$ cat config.mk
export PLATFORM = asap7
export DESIGN_NAME = alu_op_issue
export DESIGN_NICKNAME = d
export VERILOG_FILES = /design/src/rtl/alu_pkg.sv /design/src/rtl/alu_skid_buffer.sv /design/src/rtl/alu_op_issue.sv
export SDC_FILE = /design/constraint.sdc
export NUM_CORES = 1
export LEC_CHECK = 0
export BUFFER_PORTS_ARGS = -buffer_cell BUFx2_ASAP7_75t_R
export CAP_MARGIN = 5
export CORE_MARGIN = 3
export CORE_UTILIZATION = 30
export CORNER = TC
export DETAILED_ROUTE_END_ITERATION = 10
export SETUP_SLACK_MARGIN = 20.0
export SLEW_MARGIN = 30
export SYNTH_ARGS = -nofsm -noshare
export SYNTH_HDL_FRONTEND = slang
export SYNTH_SLANG_ARGS = --single-unit
$ cat constraint.sdc
# times in ps, capacitances in fF
create_clock -name clk -period 1855 [get_ports clk]
set_input_delay 371 -clock clk [delete_from_list [all_inputs] [get_ports clk]]
set_output_delay 371 -clock clk [all_outputs]
set_load 3 [all_outputs]
$ cat src/rtl/alu_pkg.sv
// alu_pkg: shared ALU control codes, opcode constants, issued-op record and RV32 decode.
package alu_pkg;
  localparam int XLEN = 32;
  typedef enum logic [3:0] {
    ALU_ADD = 4'h0, ALU_SUB, ALU_SLL, ALU_SLT, ALU_SLTU, ALU_XOR,
    ALU_SRL, ALU_SRA, ALU_OR, ALU_AND, ALU_ZERO, ALU_MUL
  } alu_ctrl_e;
  localparam logic [6:0] OPC_OP     = 7'b0110011;
  localparam logic [6:0] OPC_OP_IMM = 7'b0010011;
  localparam logic [6:0] OPC_LUI    = 7'b0110111;
  localparam logic [6:0] OPC_BRANCH = 7'b1100011;
  localparam logic [6:0] F7_BASE    = 7'b0000000;
  localparam logic [6:0] F7_ALT     = 7'b0100000;
  localparam logic [6:0] F7_MUL     = 7'b0000001;
  typedef struct packed {
    alu_ctrl_e        ctrl;
    logic [XLEN-1:0]  op_a;
    logic [XLEN-1:0]  op_b;
    logic [4:0]       rd_addr;
    logic             rd_we;
    logic             branch;
    logic             illegal;
  } issue_op_t;
  localparam issue_op_t OP_RESET = '{ALU_ZERO, '0, '0, 5'd0, 1'b0, 1'b0, 1'b0};
  function automatic alu_ctrl_e f3_ctrl(input logic [2:0] f3);
    case (f3)
      3'b000:  return ALU_ADD;
      3'b001:  return ALU_SLL;
      3'b010:  return ALU_SLT;
      3'b011:  return ALU_SLTU;
      3'b100:  return ALU_XOR;
      3'b101:  return ALU_SRL;
      3'b110:  return ALU_OR;
      default: return ALU_AND;
    endcase
  endfunction
  function automatic issue_op_t decode(input logic [31:0] i, input logic [XLEN-1:0] rs1,
                                       input logic [XLEN-1:0] rs2);
    issue_op_t d;
    logic [6:0] opc;
    logic [6:0] f7;
    logic [2:0] f3;
    logic shift;
    logic ok;
    opc = i[6:0];
    f3 = i[14:12];
    f7 = i[31:25];
    shift = f3 == 3'b001 || f3 == 3'b101;
    d = OP_RESET;
    d.rd_addr = i[11:7];
    ok = 1'b0;
    case (opc)
      OPC_OP: begin
        ok = f7 == F7_BASE || (f7 == F7_ALT && (f3 == 3'b000 || f3 == 3'b101)) ||
             (f7 == F7_MUL && f3 == 3'b000);
        d.ctrl = f7 == F7_MUL ? ALU_MUL : f7 == F7_ALT ? (f3 == 3'b000 ? ALU_SUB : ALU_SRA) : f3_ctrl(f3);
        d.op_a = rs1;
        d.op_b = rs2;
      end
      OPC_OP_IMM: begin
        ok = !shift || f7 == F7_BASE || (f3 == 3'b101 && f7 == F7_ALT);
        d.ctrl = (f3 == 3'b101 && f7 == F7_ALT) ? ALU_SRA : f3_ctrl(f3);
        d.op_a = rs1;
        // shifts carry only the shamt so op_b is the real shift amount
        d.op_b = shift ? XLEN'(i[24:20]) : {{(XLEN-12){i[31]}}, i[31:20]};
      end
      OPC_LUI: begin
        ok = 1'b1;
        d.ctrl = ALU_ADD;
        d.op_b = XLEN'({i[31:12], 12'b0});
      end
      OPC_BRANCH: begin
        ok = f3[2:1] == 2'b00;
        d.ctrl = ALU_SUB;
        d.op_a = rs1;
        d.op_b = rs2;
        d.branch = 1'b1;
      end
      default: ok = 1'b0;
    endcase
    if (!ok) d = '{ALU_ZERO, '0, '0, i[11:7], 1'b0, 1'b0, 1'b1};
    else d.rd_we = opc != OPC_BRANCH && i[11:7] != 5'd0;
    return d;
  endfunction
endpackage

$ cat src/rtl/alu_skid_buffer.sv
// alu_skid_buffer: main output register plus one skid slot; in_ready is registered.
module alu_skid_buffer #(
  parameter type T = logic,
  parameter T RST_VAL = T'(0)
) (
  input  logic clk,
  input  logic rst,
  input  logic flush,
  input  logic in_valid,
  output logic in_ready,
  input  T     in_data,
  output logic out_valid,
  input  logic out_ready,
  output T     out_data
);
  logic skid_valid;
  T     skid;
  logic accept, drain;
  assign in_ready = !skid_valid;
  assign accept = in_valid && !skid_valid;
  assign drain = out_valid && out_ready;
  always_ff @(posedge clk or posedge rst) begin
    if (rst) begin
      out_valid <= 1'b0;
      skid_valid <= 1'b0;
      out_data <= RST_VAL;
      skid <= RST_VAL;
    end else if (flush) begin
      out_valid <= 1'b0;
      skid_valid <= 1'b0;
    end else if (!out_valid || drain) begin
      if (skid_valid) begin
        out_data <= skid;
        out_valid <= 1'b1;
        skid_valid <= 1'b0;
      end else begin
        out_valid <= accept;
        if (accept) out_data <= in_data;
      end
    end else if (accept) begin
      skid <= in_data;
      skid_valid <= 1'b1;
    end
  end
endmodule

$ cat src/rtl/alu_op_issue.sv
// alu_op_issue: decodes RV32 ALU/branch ops and issues one registered op per cycle to the ALU.
module alu_op_issue
  import alu_pkg::*;
#(
  parameter int DATA_WIDTH = XLEN
) (
  input  logic                  clk,
  input  logic                  rst,
  input  logic                  flush,
  input  logic                  in_valid,
  output logic                  in_ready,
  input  logic [31:0]           in_instr,
  input  logic [DATA_WIDTH-1:0] in_rs1_data,
  input  logic [DATA_WIDTH-1:0] in_rs2_data,
  output logic                  out_valid,
  input  logic                  out_ready,
  output logic [3:0]            out_alu_ctrl,
  output logic [DATA_WIDTH-1:0] out_op_a,
  output logic [DATA_WIDTH-1:0] out_op_b,
  output logic [4:0]            out_rd_addr,
  output logic                  out_rd_we,
  output logic                  out_is_branch,
  output logic                  out_illegal
);
  issue_op_t dec, cur;
  assign dec = decode(in_instr, in_rs1_data, in_rs2_data);
  alu_skid_buffer #(.T(issue_op_t), .RST_VAL(OP_RESET)) u_buf (
    .clk(clk), .rst(rst), .flush(flush),
    .in_valid(in_valid), .in_ready(in_ready), .in_data(dec),
    .out_valid(out_valid), .out_ready(out_ready), .out_data(cur)
  );
  assign out_alu_ctrl = cur.ctrl;
  assign out_op_a = cur.op_a;
  assign out_op_b = cur.op_b;
  assign out_rd_addr = cur.rd_addr;
  assign out_rd_we = cur.rd_we;
  assign out_is_branch = cur.branch;
  assign out_illegal = cur.illegal;
endmodule

==> run summary, run 1 <==
The run finished with clean final reports. The tree built by TritonCTS fans out to 154 sinks. For the total half-perimeter wirelength after legalization and detailed placement, the log shows 2520 um.

The number of DRC violations after detailed-routing iteration 0 is 219, and the count of cell instances traversed by the critical path is 10. For the total count of max-transition violations in the final report, the log shows 0. Max-cap violations in this run came to 0. Entering global routing, the biggest net connects 95 pins. The signal on the critical path passes through BUFx2 > INVx1 > AND4x1 > AND4x1 > OR4x1 > BUFx3 > BUFx16f > BUFx16f > AND2x4 > AO21x1. After synthesis the cells add up to 126 um2. For this run, the top clock speed supported by timing is 1300 MHz.

The worst voltage drop across the vdd grid was 0.000526 V; the DRC violations left was 0. The number of antenna diodes in the final layout is 0. The worst setup slack after placement was 984 ps; the remaining number of nets flagged by the antenna check after routing was 0.

The delay of the slowest critical-path stage is 81 ps, and the overall overflow remaining after global route is 0. The overall routing resource usage came out at 0.0615. The path type of the worst setup path was input pin to flop.

The tools report the kind of end point of the critical path as a flop. Setup repair after global routing left no endpoint under its margin. The tools report the area inside the core boundary as 408 um2. The routed layout has 9666 vias.

Total iterations of the first detailed-routing run: 4. The floorplan die width works out to 26.5 um. For the pin with the worst max-slew slack, the measured transition is 208 ps.

The number of buffers and inverters on the critical path is 5, and the via count of the first global-routing pass is 8638. Data on the critical path is required at its endpoint by 1918 ps. After filler insertion, the fill cell instance count of the layout stands at 2056. Power density over cell area: 1420 nW/um2. During placement, the flow inserted port buffers numbering 178. In the post-synthesis netlist, the cell with the most instances is DFFASRHQNx1_ASAP7_75t_R. The Yosys warning count came out at 1.

The proportion of netlist area held by the largest area contributor is 0.464, and the register cell area after layout is 58.4 um2. Sort of element at the start of the critical path: an input pin. Top-level I/O count: 179. The share of layout cells above drive strength 1 was 0.316. No sink is reached through more buffers than the 2 on the longest clock path. Data arrives at the worst endpoint at 830 ps. Hold timing on the final database bottoms out at a slack of 59.4 ps.

Summing all multi-input logic gate instances after layout gives 54.3 um2. The cell family contributing the most delay on the critical path is simple AND/OR/NAND/NOR gates. In this run the static leakage power is 0.119 uW.

The total setup violations reported at the end of the flow was 0; the number of register bits inferred by synthesis was 154. The final period utilization was 0.413. The total count of hold-check failures in the final report was 0.

Average vias per placed instance: 7.08. The smallest clock period supported by the final layout is computed as 767 ps. The cell depth of the worst flop-to-flop path works out to 6. H-tree level count: 4.

After layout, the design draws a total of 217 uW. The worst path meets setup with 1088 ps of slack. The wire length per cell is 2.66 um.

The clock network latency to the later pin of the worst-skew pair was 88 ps; the utilization after layout was 0.374. Sequential-to-total area share from yosys stat: 0.464. After routing, the total negative slack on setup checks comes to 0 ps. For the distinct cell type count after synthesis, the log shows 37. The die covers 701 um2. Buffers added to address setup during post-CTS repair amount to 0. The share of synthesized registers carrying an async set or reset is 1.00. The slowest stage of the critical path is the AND4x1_ASAP7_75t_R cell. The synthesized design spends more area on one cell type than any other, namely DFFASRHQNx1_ASAP7_75t_R.

In the synthesized netlist, the cells that appear most often are 154 x DFFASRHQNx1_ASAP7_75t_R, 144 x INVx1_ASAP7_75t_R, 76 x AO21x1_ASAP7_75t_R, 63 x BUFx2_ASAP7_75t_R, 60 x OR3x1_ASAP7_75t_R. The number of nets at the end of the flow is 1307, and the global-route wire length before repair is 5360 um. The area growth from synthesis to layout is 21.1%.

Dividing the synthesized area by the synthesized cell count gives 0.137 um2. The run gives 0.350 as the relative slew slack. Across the routed clock network, the largest skew measured is 5.18 ps.

The maximum net fanout on the critical path was 35. Among all flip-flop cells after synthesis, the most frequent one is DFFASRHQNx1_ASAP7_75t_R. The worst reg-to-reg setup slack came out at 1403 ps. Post-CTS repair changed the size of 0 cells. Hold repair after CTS inserted 0 buffers. After floorplanning, the core was divided into 74 placement rows. The number of buffers inserted during clock tree synthesis is 17, and the clock transition at the registers of the reported paths is 16 ps. By area the synthesized netlist is led by DFFASRHQNx1_ASAP7_75t_R 46%, AO21x1_ASAP7_75t_R 5.3%, INVx1_ASAP7_75t_R 5.0%. The tools report the initial standard-cell utilization of the core as 0.308.

The run gives 3630 um as the final wirelength. TritonCTS built the clock tree. The min-delay analysis places its worst path in the category flop to flop. The congestion estimate from routability-driven global placement came to 0.570.

The cell depth of the worst hold path was 1. The run gives 917 as the cell count after synthesis. The tree is rooted in a BUFx4_ASAP7_75t_R.

From bottom edge to top edge, the die measures 26.5 um.
-- registers in the layout, summed over array words and instances, names as in the netlist --
register	flops
u_buf.out_data	76
u_buf.skid_valid	1
u_buf.out_valid	1
u_buf.skid	76
-- stage by stage --
| step | std cells | instance area, um2 |
|---|---|---|
| finish | 1366 | 152 |
| global placement | 1325 | 144 |
| floorplan | 1070 | 133 |
| detailed placement | 1327 | 145 |
| global route | 1366 | 152 |
| CTS | 1358 | 150 |
-- placed cells by master, fill, tap and decap left out, types with 33 or more instances in the layout --
master                   count
OA211x2_ASAP7_75t_R         35
AND4x1_ASAP7_75t_R          37
INVx1_ASAP7_75t_R          143
AND2x2_ASAP7_75t_R          43
OAI21x1_ASAP7_75t_R         33
DFFASRHQNx1_ASAP7_75t_R    154
BUFx2_ASAP7_75t_R          182
AO21x1_ASAP7_75t_R          76
AND3x1_ASAP7_75t_R          53
NAND2x1_ASAP7_75t_R         45
TIEHIx1_ASAP7_75t_R        154
OR3x1_ASAP7_75t_R           60
-- final timing paths --
path,startpoint,end
min in group asynchronous,rst,u_buf.out_data[35]
max in group asynchronous,rst,u_buf.skid[3]
max,in_instr[2],u_buf.out_data[61]
min,u_buf.out_data[1],u_buf.out_data[1]
min reg2reg,u_buf.out_data[1],u_buf.out_data[1]
max reg2reg,u_buf.skid_valid,u_buf.out_data[36]
-- logic make-up (layout without fill, tap and decap cells) --
family | after synthesis | in the layout | share of synthesized area
AO/OA/AOI/OAI | 275 | 275 | 0.236
other | 1 | 154 | 0.000348
AND/OR/NAND/NOR | 261 | 261 | 0.193
flip-flops | 154 | 154 | 0.464
buffers and inverters | 224 | 372 | 0.104
XOR/XNOR | 2 | 2 | 0.00255
-- worst reg2reg max path, delay by kind of cell (launching register included) --
family / cells / stage delay (ps)
simple gates: 2 / 152
buf+inv: 2 / 151
compound gates: 2 / 65
flops: 1 / 63
-- metal layers --
layer | vias to the layer above | wire length (um) | track usage
M1 | 3529 | - | -
M2 | 5433 | 1330 | 0.132
M3 | 551 | 1520 | 0.103
M4 | 149 | 430 | 0.0313
M5 | 2 | 356 | 0.0395
M6 | 2 | 0 | 0
M7 | - | 0 | 0
-- final cells by class --
| class | count | area share |
|---|---|---|
| flip-flops and latches | 154 | 0.383 |
| multi-input cells | 538 | 0.357 |
| repair buffers | 196 | 0.112 |
| tie cells | 154 | 0.0442 |
| inverters | 145 | 0.0420 |
| clock buffers | 27 | 0.0317 |
| well taps | 148 | 0.0283 |
| clock inverters | 4 | 0.00210 |
-- power breakdown --
part           internal [uW]  switching [uW]
Sequential              76.2            4.76
Clock                   53.2            38.2
Combinational           19.2            25.1
(Power assumes the default switching activity.)
==> run 2, diff against run 1 <==
clock period = 750 ps   (was 1855 ps; I/O delays follow)
==> run 2 against run 1 <==
Sequential share of layout area is 0.28 points higher. Non-clock buffer count grew 1. Critical path type unchanged. Sequential cell count did not move. Setup slack got worse by 810 ps. Combinational power grew 150%.
==> run summary, run 2 (synthesis gave the netlist of run 1 again) <==
The flow ran to the end, and the final reports show no timing, DRC or antenna violations. The number of buffers inserted during clock tree synthesis was 17 (unchanged). The run gives 529 uW (+140%) as the total power after layout. The port buffer count was 178 (unchanged); the total count of max-transition violations in the final report was 0 (unchanged). The global-route wire length before repair came out at 5290 um (-1.3%). The total setup violations reported at the end of the flow is 0 (unchanged).

Vertical die dimension: 26.5 um (unchanged). The worst hold path belongs to the class flop to flop. The run gives 0.0610 (-0.000540) as the overall routing resource usage. For the utilization after layout, the log shows 0.371 (-0.00272). The worst clock skew on the final layout came out at 5.04 ps (-0.144 ps). The maximum number of pins on one net before global-route repair is 87 (-8.4%), and the H-tree level count is 4 (unchanged). The power density over cell area works out to 3500 nW/um2 (+150%).

The tree is rooted in a BUFx4_ASAP7_75t_R. The remaining number of nets flagged by the antenna check after routing came out at 0 (unchanged). The placer congestion estimate was 0.545 (-4.5%); the count of placed standard cells in the final layout, fillers left out was 1366 (unchanged).

The tools report the floorplan die area as 701 um2 (unchanged). The most common cell after layout, fill and taps aside was BUFx2_ASAP7_75t_R. The tools report the data arrival time of the worst path as 535 ps (-295 ps). The top-level I/O count came out at 179 (unchanged). For the count of hold-fix buffers inserted at cts, the log shows 0 (unchanged). For the final total negative setup slack, the log shows 0 ps (unchanged).

TritonCTS built the clock tree. The DRC violations left is 0 (unchanged). Compared with the post-synthesis result, the final layout area differs by 20.3%. The relative slew slack is 0.343 (-0.00655).

In the final layout, the registers with the most flip-flops are u_buf.out_data: 76 flops, u_buf.skid: 76 flops. The data required time at the worst endpoint came out at 813 ps (-1105 ps). The share of layout cells above drive strength 1 is 0.316 (unchanged). The floorplan die width works out to 26.5 um (unchanged). For this run, the top clock speed supported by timing is 2120 MHz. Number of nets at the end of the flow: 1308 (+0.077%). The tools report the worst voltage drop across the vdd grid as 0.00152 V (+190%).

The clock network latency to the later pin of the worst-skew pair is 88 ps (about the same), and the number of DRC violations after detailed-routing iteration 0 is 154 (-30%). The logs give 408 um2 (unchanged) for the area inside the core boundary and 400 um (-7.0%) for the sum of M4 wire segment lengths after detailed routing. The run gives 1332 (+0.38%) as the number of placed cells counting well taps. The via count of the first global-routing pass was 8732 (+1.1%); the final critical delay including setup and external delays was 472 ps.

The cell depth of the worst flop-to-flop path came out at 8 (+2). For the post-CTS repair timing setup buffer count, the log shows 0 (unchanged). The clock sink total was 154 (unchanged); the worst slack on hold paths was 58.9 ps (-0.485 ps). The average vias per placed instance is 7.01 (-0.92%), and the count of standard-cell rows is 74 (unchanged). Setup repair after global routing left no endpoint under its margin. The worst setup path is of the input pin to flop kind. The clock transition at the registers of the reported paths is 15 ps (about the same), and the sum of routed wire segments on M2 is 1370 um (+3.2%). The maximum net fanout on the critical path is 34 (-2.9%), and the number of gates resized after cts is 0 (unchanged).

In the layout the commonest cells are 180 x BUFx2_ASAP7_75t_R, 154 x DFFASRHQNx1_ASAP7_75t_R, 154 x TIEHIx1_ASAP7_75t_R. The overall overflow remaining after global route came out at 0 (unchanged). The max-capacitance violation count came out at 0 (unchanged).

The kind of end point of the critical path is a flop. The tools report the number of inserted filler cells in the final layout as 1999 (-2.8%). For the total half-perimeter wirelength after legalization and detailed placement, the log shows 2580 um (+2.3%). STA classifies the critical path startpoint as an input pin. The logs give 0.115 uW (-3.5%) for the reported leakage power and 4 (unchanged) for the total iterations of the first detailed-routing run.

The final period utilization was 0.630; the final wirelength was 3610 um (-0.72%). The buffer levels on the longest clock path is 2 (unchanged), and the amount of wire on M3 after detailed routing is 1500 um (-1.1%). The wire length per cell is 2.64 um (-0.72%), and the initial standard-cell utilization of the core is 0.308 (unchanged). The total inserted antenna cells is 0 (unchanged), and the actual slew at the worst max-slew pin is 210 ps (+2.10 ps).

The cell depth of the worst hold path was 1 (unchanged). The logs give 9577 (-0.92%) for the total number of vias and 0 (unchanged) for the total count of hold-check failures in the final report.
## run 2: changes by cell type in the layout (fill, tap and decap cells not counted), moves of 2 or more
| cell | previous run | this run |
|---|---|---|
| BUFx10_ASAP7_75t_R | 20 | 17 |
| BUFx16f_ASAP7_75t_R | 6 | 0 |
| BUFx2_ASAP7_75t_R | 182 | 180 |
| BUFx6f_ASAP7_75t_R | 2 | 8 |
| BUFx8_ASAP7_75t_R | 2 | 5 |
## run 2: critical path: stages
cell	delay (ps)
BUFx2_ASAP7_75t_R	19
INVx1_ASAP7_75t_R	9
AND4x1_ASAP7_75t_R	78
AND4x1_ASAP7_75t_R	54
OR4x1_ASAP7_75t_R	82
BUFx6f_ASAP7_75t_R	62
OA21x2_ASAP7_75t_R	35
OA211x2_ASAP7_75t_R	27
## run 2: stage by stage
| step | setup WS, ps | area (um2) |
|---|---|---|
| floorplan | 304 | 133 |
| global placement | 197 | 144 |
| detailed placement | 195 | 145 |
| CTS | 284 | 150 |
| global route | 274 | 151 |
| finish | 278 | 151 |
## run 2: routing by layer
| metal | up-vias | global-route usage |
|---|---|---|
| M7 | - | 0 |
| M6 | 4 | 0 |
| M5 | 12 | 0.0383 |
| M4 | 159 | 0.0262 |
| M3 | 574 | 0.103 |
| M2 | 5298 | 0.135 |
| M1 | 3530 | - |
## run 2: area by class of cell
type                            instances  area (um2)  share of cell area
Timing Repair Buffer                  197        16.1               0.107
Tie cell                              154        6.74              0.0445
Inverter                              145        6.40              0.0423
Sequential cell                       154        58.4               0.386
Tap cell                              148        4.32              0.0285
Clock inverter                          5       0.408             0.00270
Multi-Input combinational cell        538        54.3               0.359
Clock buffer                           25        4.59              0.0304
## run 2: path summary, 6_finish.rpt
kind	slack, ps	end	startpoint
setup / recovery	278	u_buf.out_data[21]	in_instr[2]
hold reg to reg	59	u_buf.out_data[1]	u_buf.out_data[1]
min in group asynchronous	67	u_buf.out_data[35]	rst
hold / removal	59	u_buf.out_data[1]	u_buf.out_data[1]
setup reg to reg	311	u_buf.out_data[26]	u_buf.skid_valid
max in group asynchronous	546	u_buf.out_data[73]	rst
## run 2: power breakdown
part,internal (uW),switching [uW]
Clock,126,93.4
Combinational,47.2,62.3
Sequential,188,11.6
Total,362,167
==> run 3, diff against run 2 <==
clock period = 380 ps   (was 750 ps; I/O delays follow)
==> run 3 against run 2 <==
Sequential share of layout area decreased by 0.63 points. Power up 100%. Combinational power increased by 97%.
==> run summary, run 3 (synthesis gave the netlist of run 1 again) <==
The run gives 0 (unchanged) as the total inserted antenna cells. The port buffer count was 178 (unchanged). By startpoint and endpoint, the worst setup path is classified as flop to flop. The max-capacitance violation count is 0 (unchanged), and the clock network latency to the later pin of the worst-skew pair is 87 ps (about the same). Derived from the worst setup path, the maximum achievable clock frequency is 3140 MHz. The largest registers in the layout are u_buf.out_data: 76 flops, u_buf.skid: 76 flops. The final wirelength came out at 3670 um (+1.6%). STA classifies the critical path startpoint as a flop.

The maximum number of pins on one net before global-route repair is 72 (-17%), and the layout overhead on the synthesized area is 22.3%. The relative slew slack came out at 0.213 (-0.131). The tools report the number of gates resized after cts as 0 (unchanged).

The total setup violations reported at the end of the flow was 0 (unchanged); the utilization after layout was 0.377 (+0.00615). The run gives 0 (unchanged) as the remaining number of nets flagged by the antenna check after routing. The flow ran to the end, and the final reports show no timing, DRC or antenna violations. The H-tree level count came out at 4 (unchanged). The number of buffers and inverters on the critical path came out at 1 (-2).

The final period utilization came out at 0.839. The delay of the slowest critical-path stage is 67 ps (-15 ps), and the reported leakage power is 0.120 uW (+4.5%). Actual slew at the worst max-slew pin: 252 ps (+41.8 ps). The most prevalent standard cell on the critical path was AO21x1_ASAP7_75t_R.

In the layout the commonest cells are 181 x BUFx2_ASAP7_75t_R, 154 x DFFASRHQNx1_ASAP7_75t_R, 154 x TIEHIx1_ASAP7_75t_R. Count of placed standard cells in the final layout, fillers left out: 1394 (+2.0%). The cell area reported after detailed placement was 148 um2 (+2.3%); the data required time at the worst endpoint was 447 ps (-366 ps). The count of standard-cell rows came out at 74 (unchanged).

The overall routing resource usage came out at 0.0619 (+0.000943). The via count of the first global-routing pass is 8785 (+0.61%), and the number of nets at the end of the flow is 1334 (+2.0%). The average vias per placed instance is 7.08 (+1.0%), and the vertical die dimension is 26.5 um (unchanged). The total half-perimeter wirelength after legalization and detailed placement is 2670 um (+3.5%), and the buffer levels on the longest clock path is 2 (unchanged). The power density over cell area was 7010 nW/um2 (+100%). Library cell used as clock root buffer: BUFx4_ASAP7_75t_R. TritonCTS built the clock tree. The logs give 166 (+7.8%) for the number of DRC violations after detailed-routing iteration 0 and 179 (unchanged) for the top-level I/O count.

The tightest min-delay check is of the input pin to asynchronous set/reset pin type. The DRC violations left came out at 0 (unchanged). STA classifies the critical path endpoint as a flop. The run gives 1362 (+2.3%) as the number of placed cells counting well taps.

The tools report the post-CTS repair timing setup buffer count as 0 (unchanged). The signal on the critical path passes through AO21x1 > NOR2x1 > BUFx10 > AND3x1 > AO21x1. The count of hold-fix buffers inserted at cts was 0 (unchanged); the maximum net fanout on the critical path was 71 (+110%). For the total number of vias, the log shows 9873 (+3.1%).

The worst voltage drop across the vdd grid was 0.00243 V (+60%); the data arrival time of the worst path was 386 ps (-150 ps). The total iterations of the first detailed-routing run came out at 4 (unchanged). The logs give 4.50 ps (-0.538 ps) for the worst clock skew on the final layout and 154 (unchanged) for the clock sink total. Setup repair after global routing left no endpoint under its margin. Final cell area excluding filler cells: 154 um2 (+1.7%).

After layout, the minimum clock period comes to 319 ps. Leaving out fill and tap cells, the most frequent cell in the layout is BUFx2_ASAP7_75t_R. The global-route wire length before repair is 5390 um (+1.9%). The wire length per cell was 2.63 um (-0.41%).

The cell type of the slowest stage on the worst timing path was DFFASRHQNx1_ASAP7_75t_R. For the initial standard-cell utilization of the core, the log shows 0.308 (unchanged). The number of buffers inserted during clock tree synthesis is 17 (unchanged), and the share of layout cells above drive strength 1 is 0.331 (+0.0154). The kind of cell adding the most delay to the critical path is flip-flops. The floorplan die width was 26.5 um (unchanged).

For the worst setup slack after placement, the log shows -5.47 ps (-200 ps). The total power after layout is 1080 uW (+100%), and the area inside the core boundary is 408 um2 (unchanged). The placer congestion estimate is 0.549 (+0.79%), and the total count of max-transition violations in the final report is 0 (unchanged). The tools report the floorplan die area as 701 um2 (unchanged). The final worst slack was 61.2 ps (-216 ps); the total count of hold-check failures in the final report was 0 (unchanged).

The clock transition at the registers of the reported paths works out to 16 ps (about the same). The run gives 0 (unchanged) as the overall overflow remaining after global route.
[run 3: cell types whose count changed in the layout (fill, tap and decap cells not counted), moves of 2 or more]
cell / before / now
BUFx10_ASAP7_75t_R: 17 / 20
BUFx24_ASAP7_75t_R: 2 / 0
BUFx6f_ASAP7_75t_R: 8 / 12
INVx3_ASAP7_75t_R: 4 / 1
BUFx3_ASAP7_75t_R: 7 / 30
INVx4_ASAP7_75t_R: 1 / 3
[run 3: final timing paths]
check / depth (start not counted) / startpoint / endpoint / slack [ps]
max: 5 / u_buf.skid_valid / u_buf.out_data[66] / 61
min: 2 / rst / u_buf.out_data[58] / 7
max reg2reg: 5 / u_buf.skid_valid / u_buf.out_data[66] / 61
min reg2reg: 1 / u_buf.out_data[1] / u_buf.out_data[1] / 60
max in group asynchronous: 3 / rst / u_buf.skid[40] / 234
min in group clk: 3 / out_ready / u_buf.skid_valid / 14
[run 3: cell type report]
type	count	area (um2)
Fill cell	2063	254
Timing Repair Buffer	223	18.1
Multi-Input combinational cell	538	54.3
Inverter	145	6.40
Clock inverter	3	0.248
Sequential cell	154	58.4
Clock buffer	29	5.25
Tap cell	148	4.32
Tie cell	154	6.74
[run 3: where the power goes]
group          switching [uW]  total (uW)  internal, uW
combinational             123         217          94.2
sequential               23.9         396           372
clock                     185         465           280
[run 3: through the flow]
| stage | setup TNS (ps) | hold WS [ps] |
|---|---|---|
| 2_1_floorplan | 0 | 56.0 |
| 3_3_place_gp | -19.1 | 59.6 |
| 3_5_place_dp | -101 | 60.2 |
| 4_1_cts | 0 | 7.99 |
| 5_1_grt | 0 | 2.15 |
| 6_report | 0 | 6.88 |
[run 3: metal layers]
layer / vias up / routed length [um] / GRT usage
M7: - / 0 / 0
M4: 159 / 419 / 0.0289
M5: 4 / 361 / 0.0415
M1: 3584 / - / -
M3: 620 / 1520 / 0.103
M2: 5506 / 1370 / 0.135
M6: 0 / 0 / 0
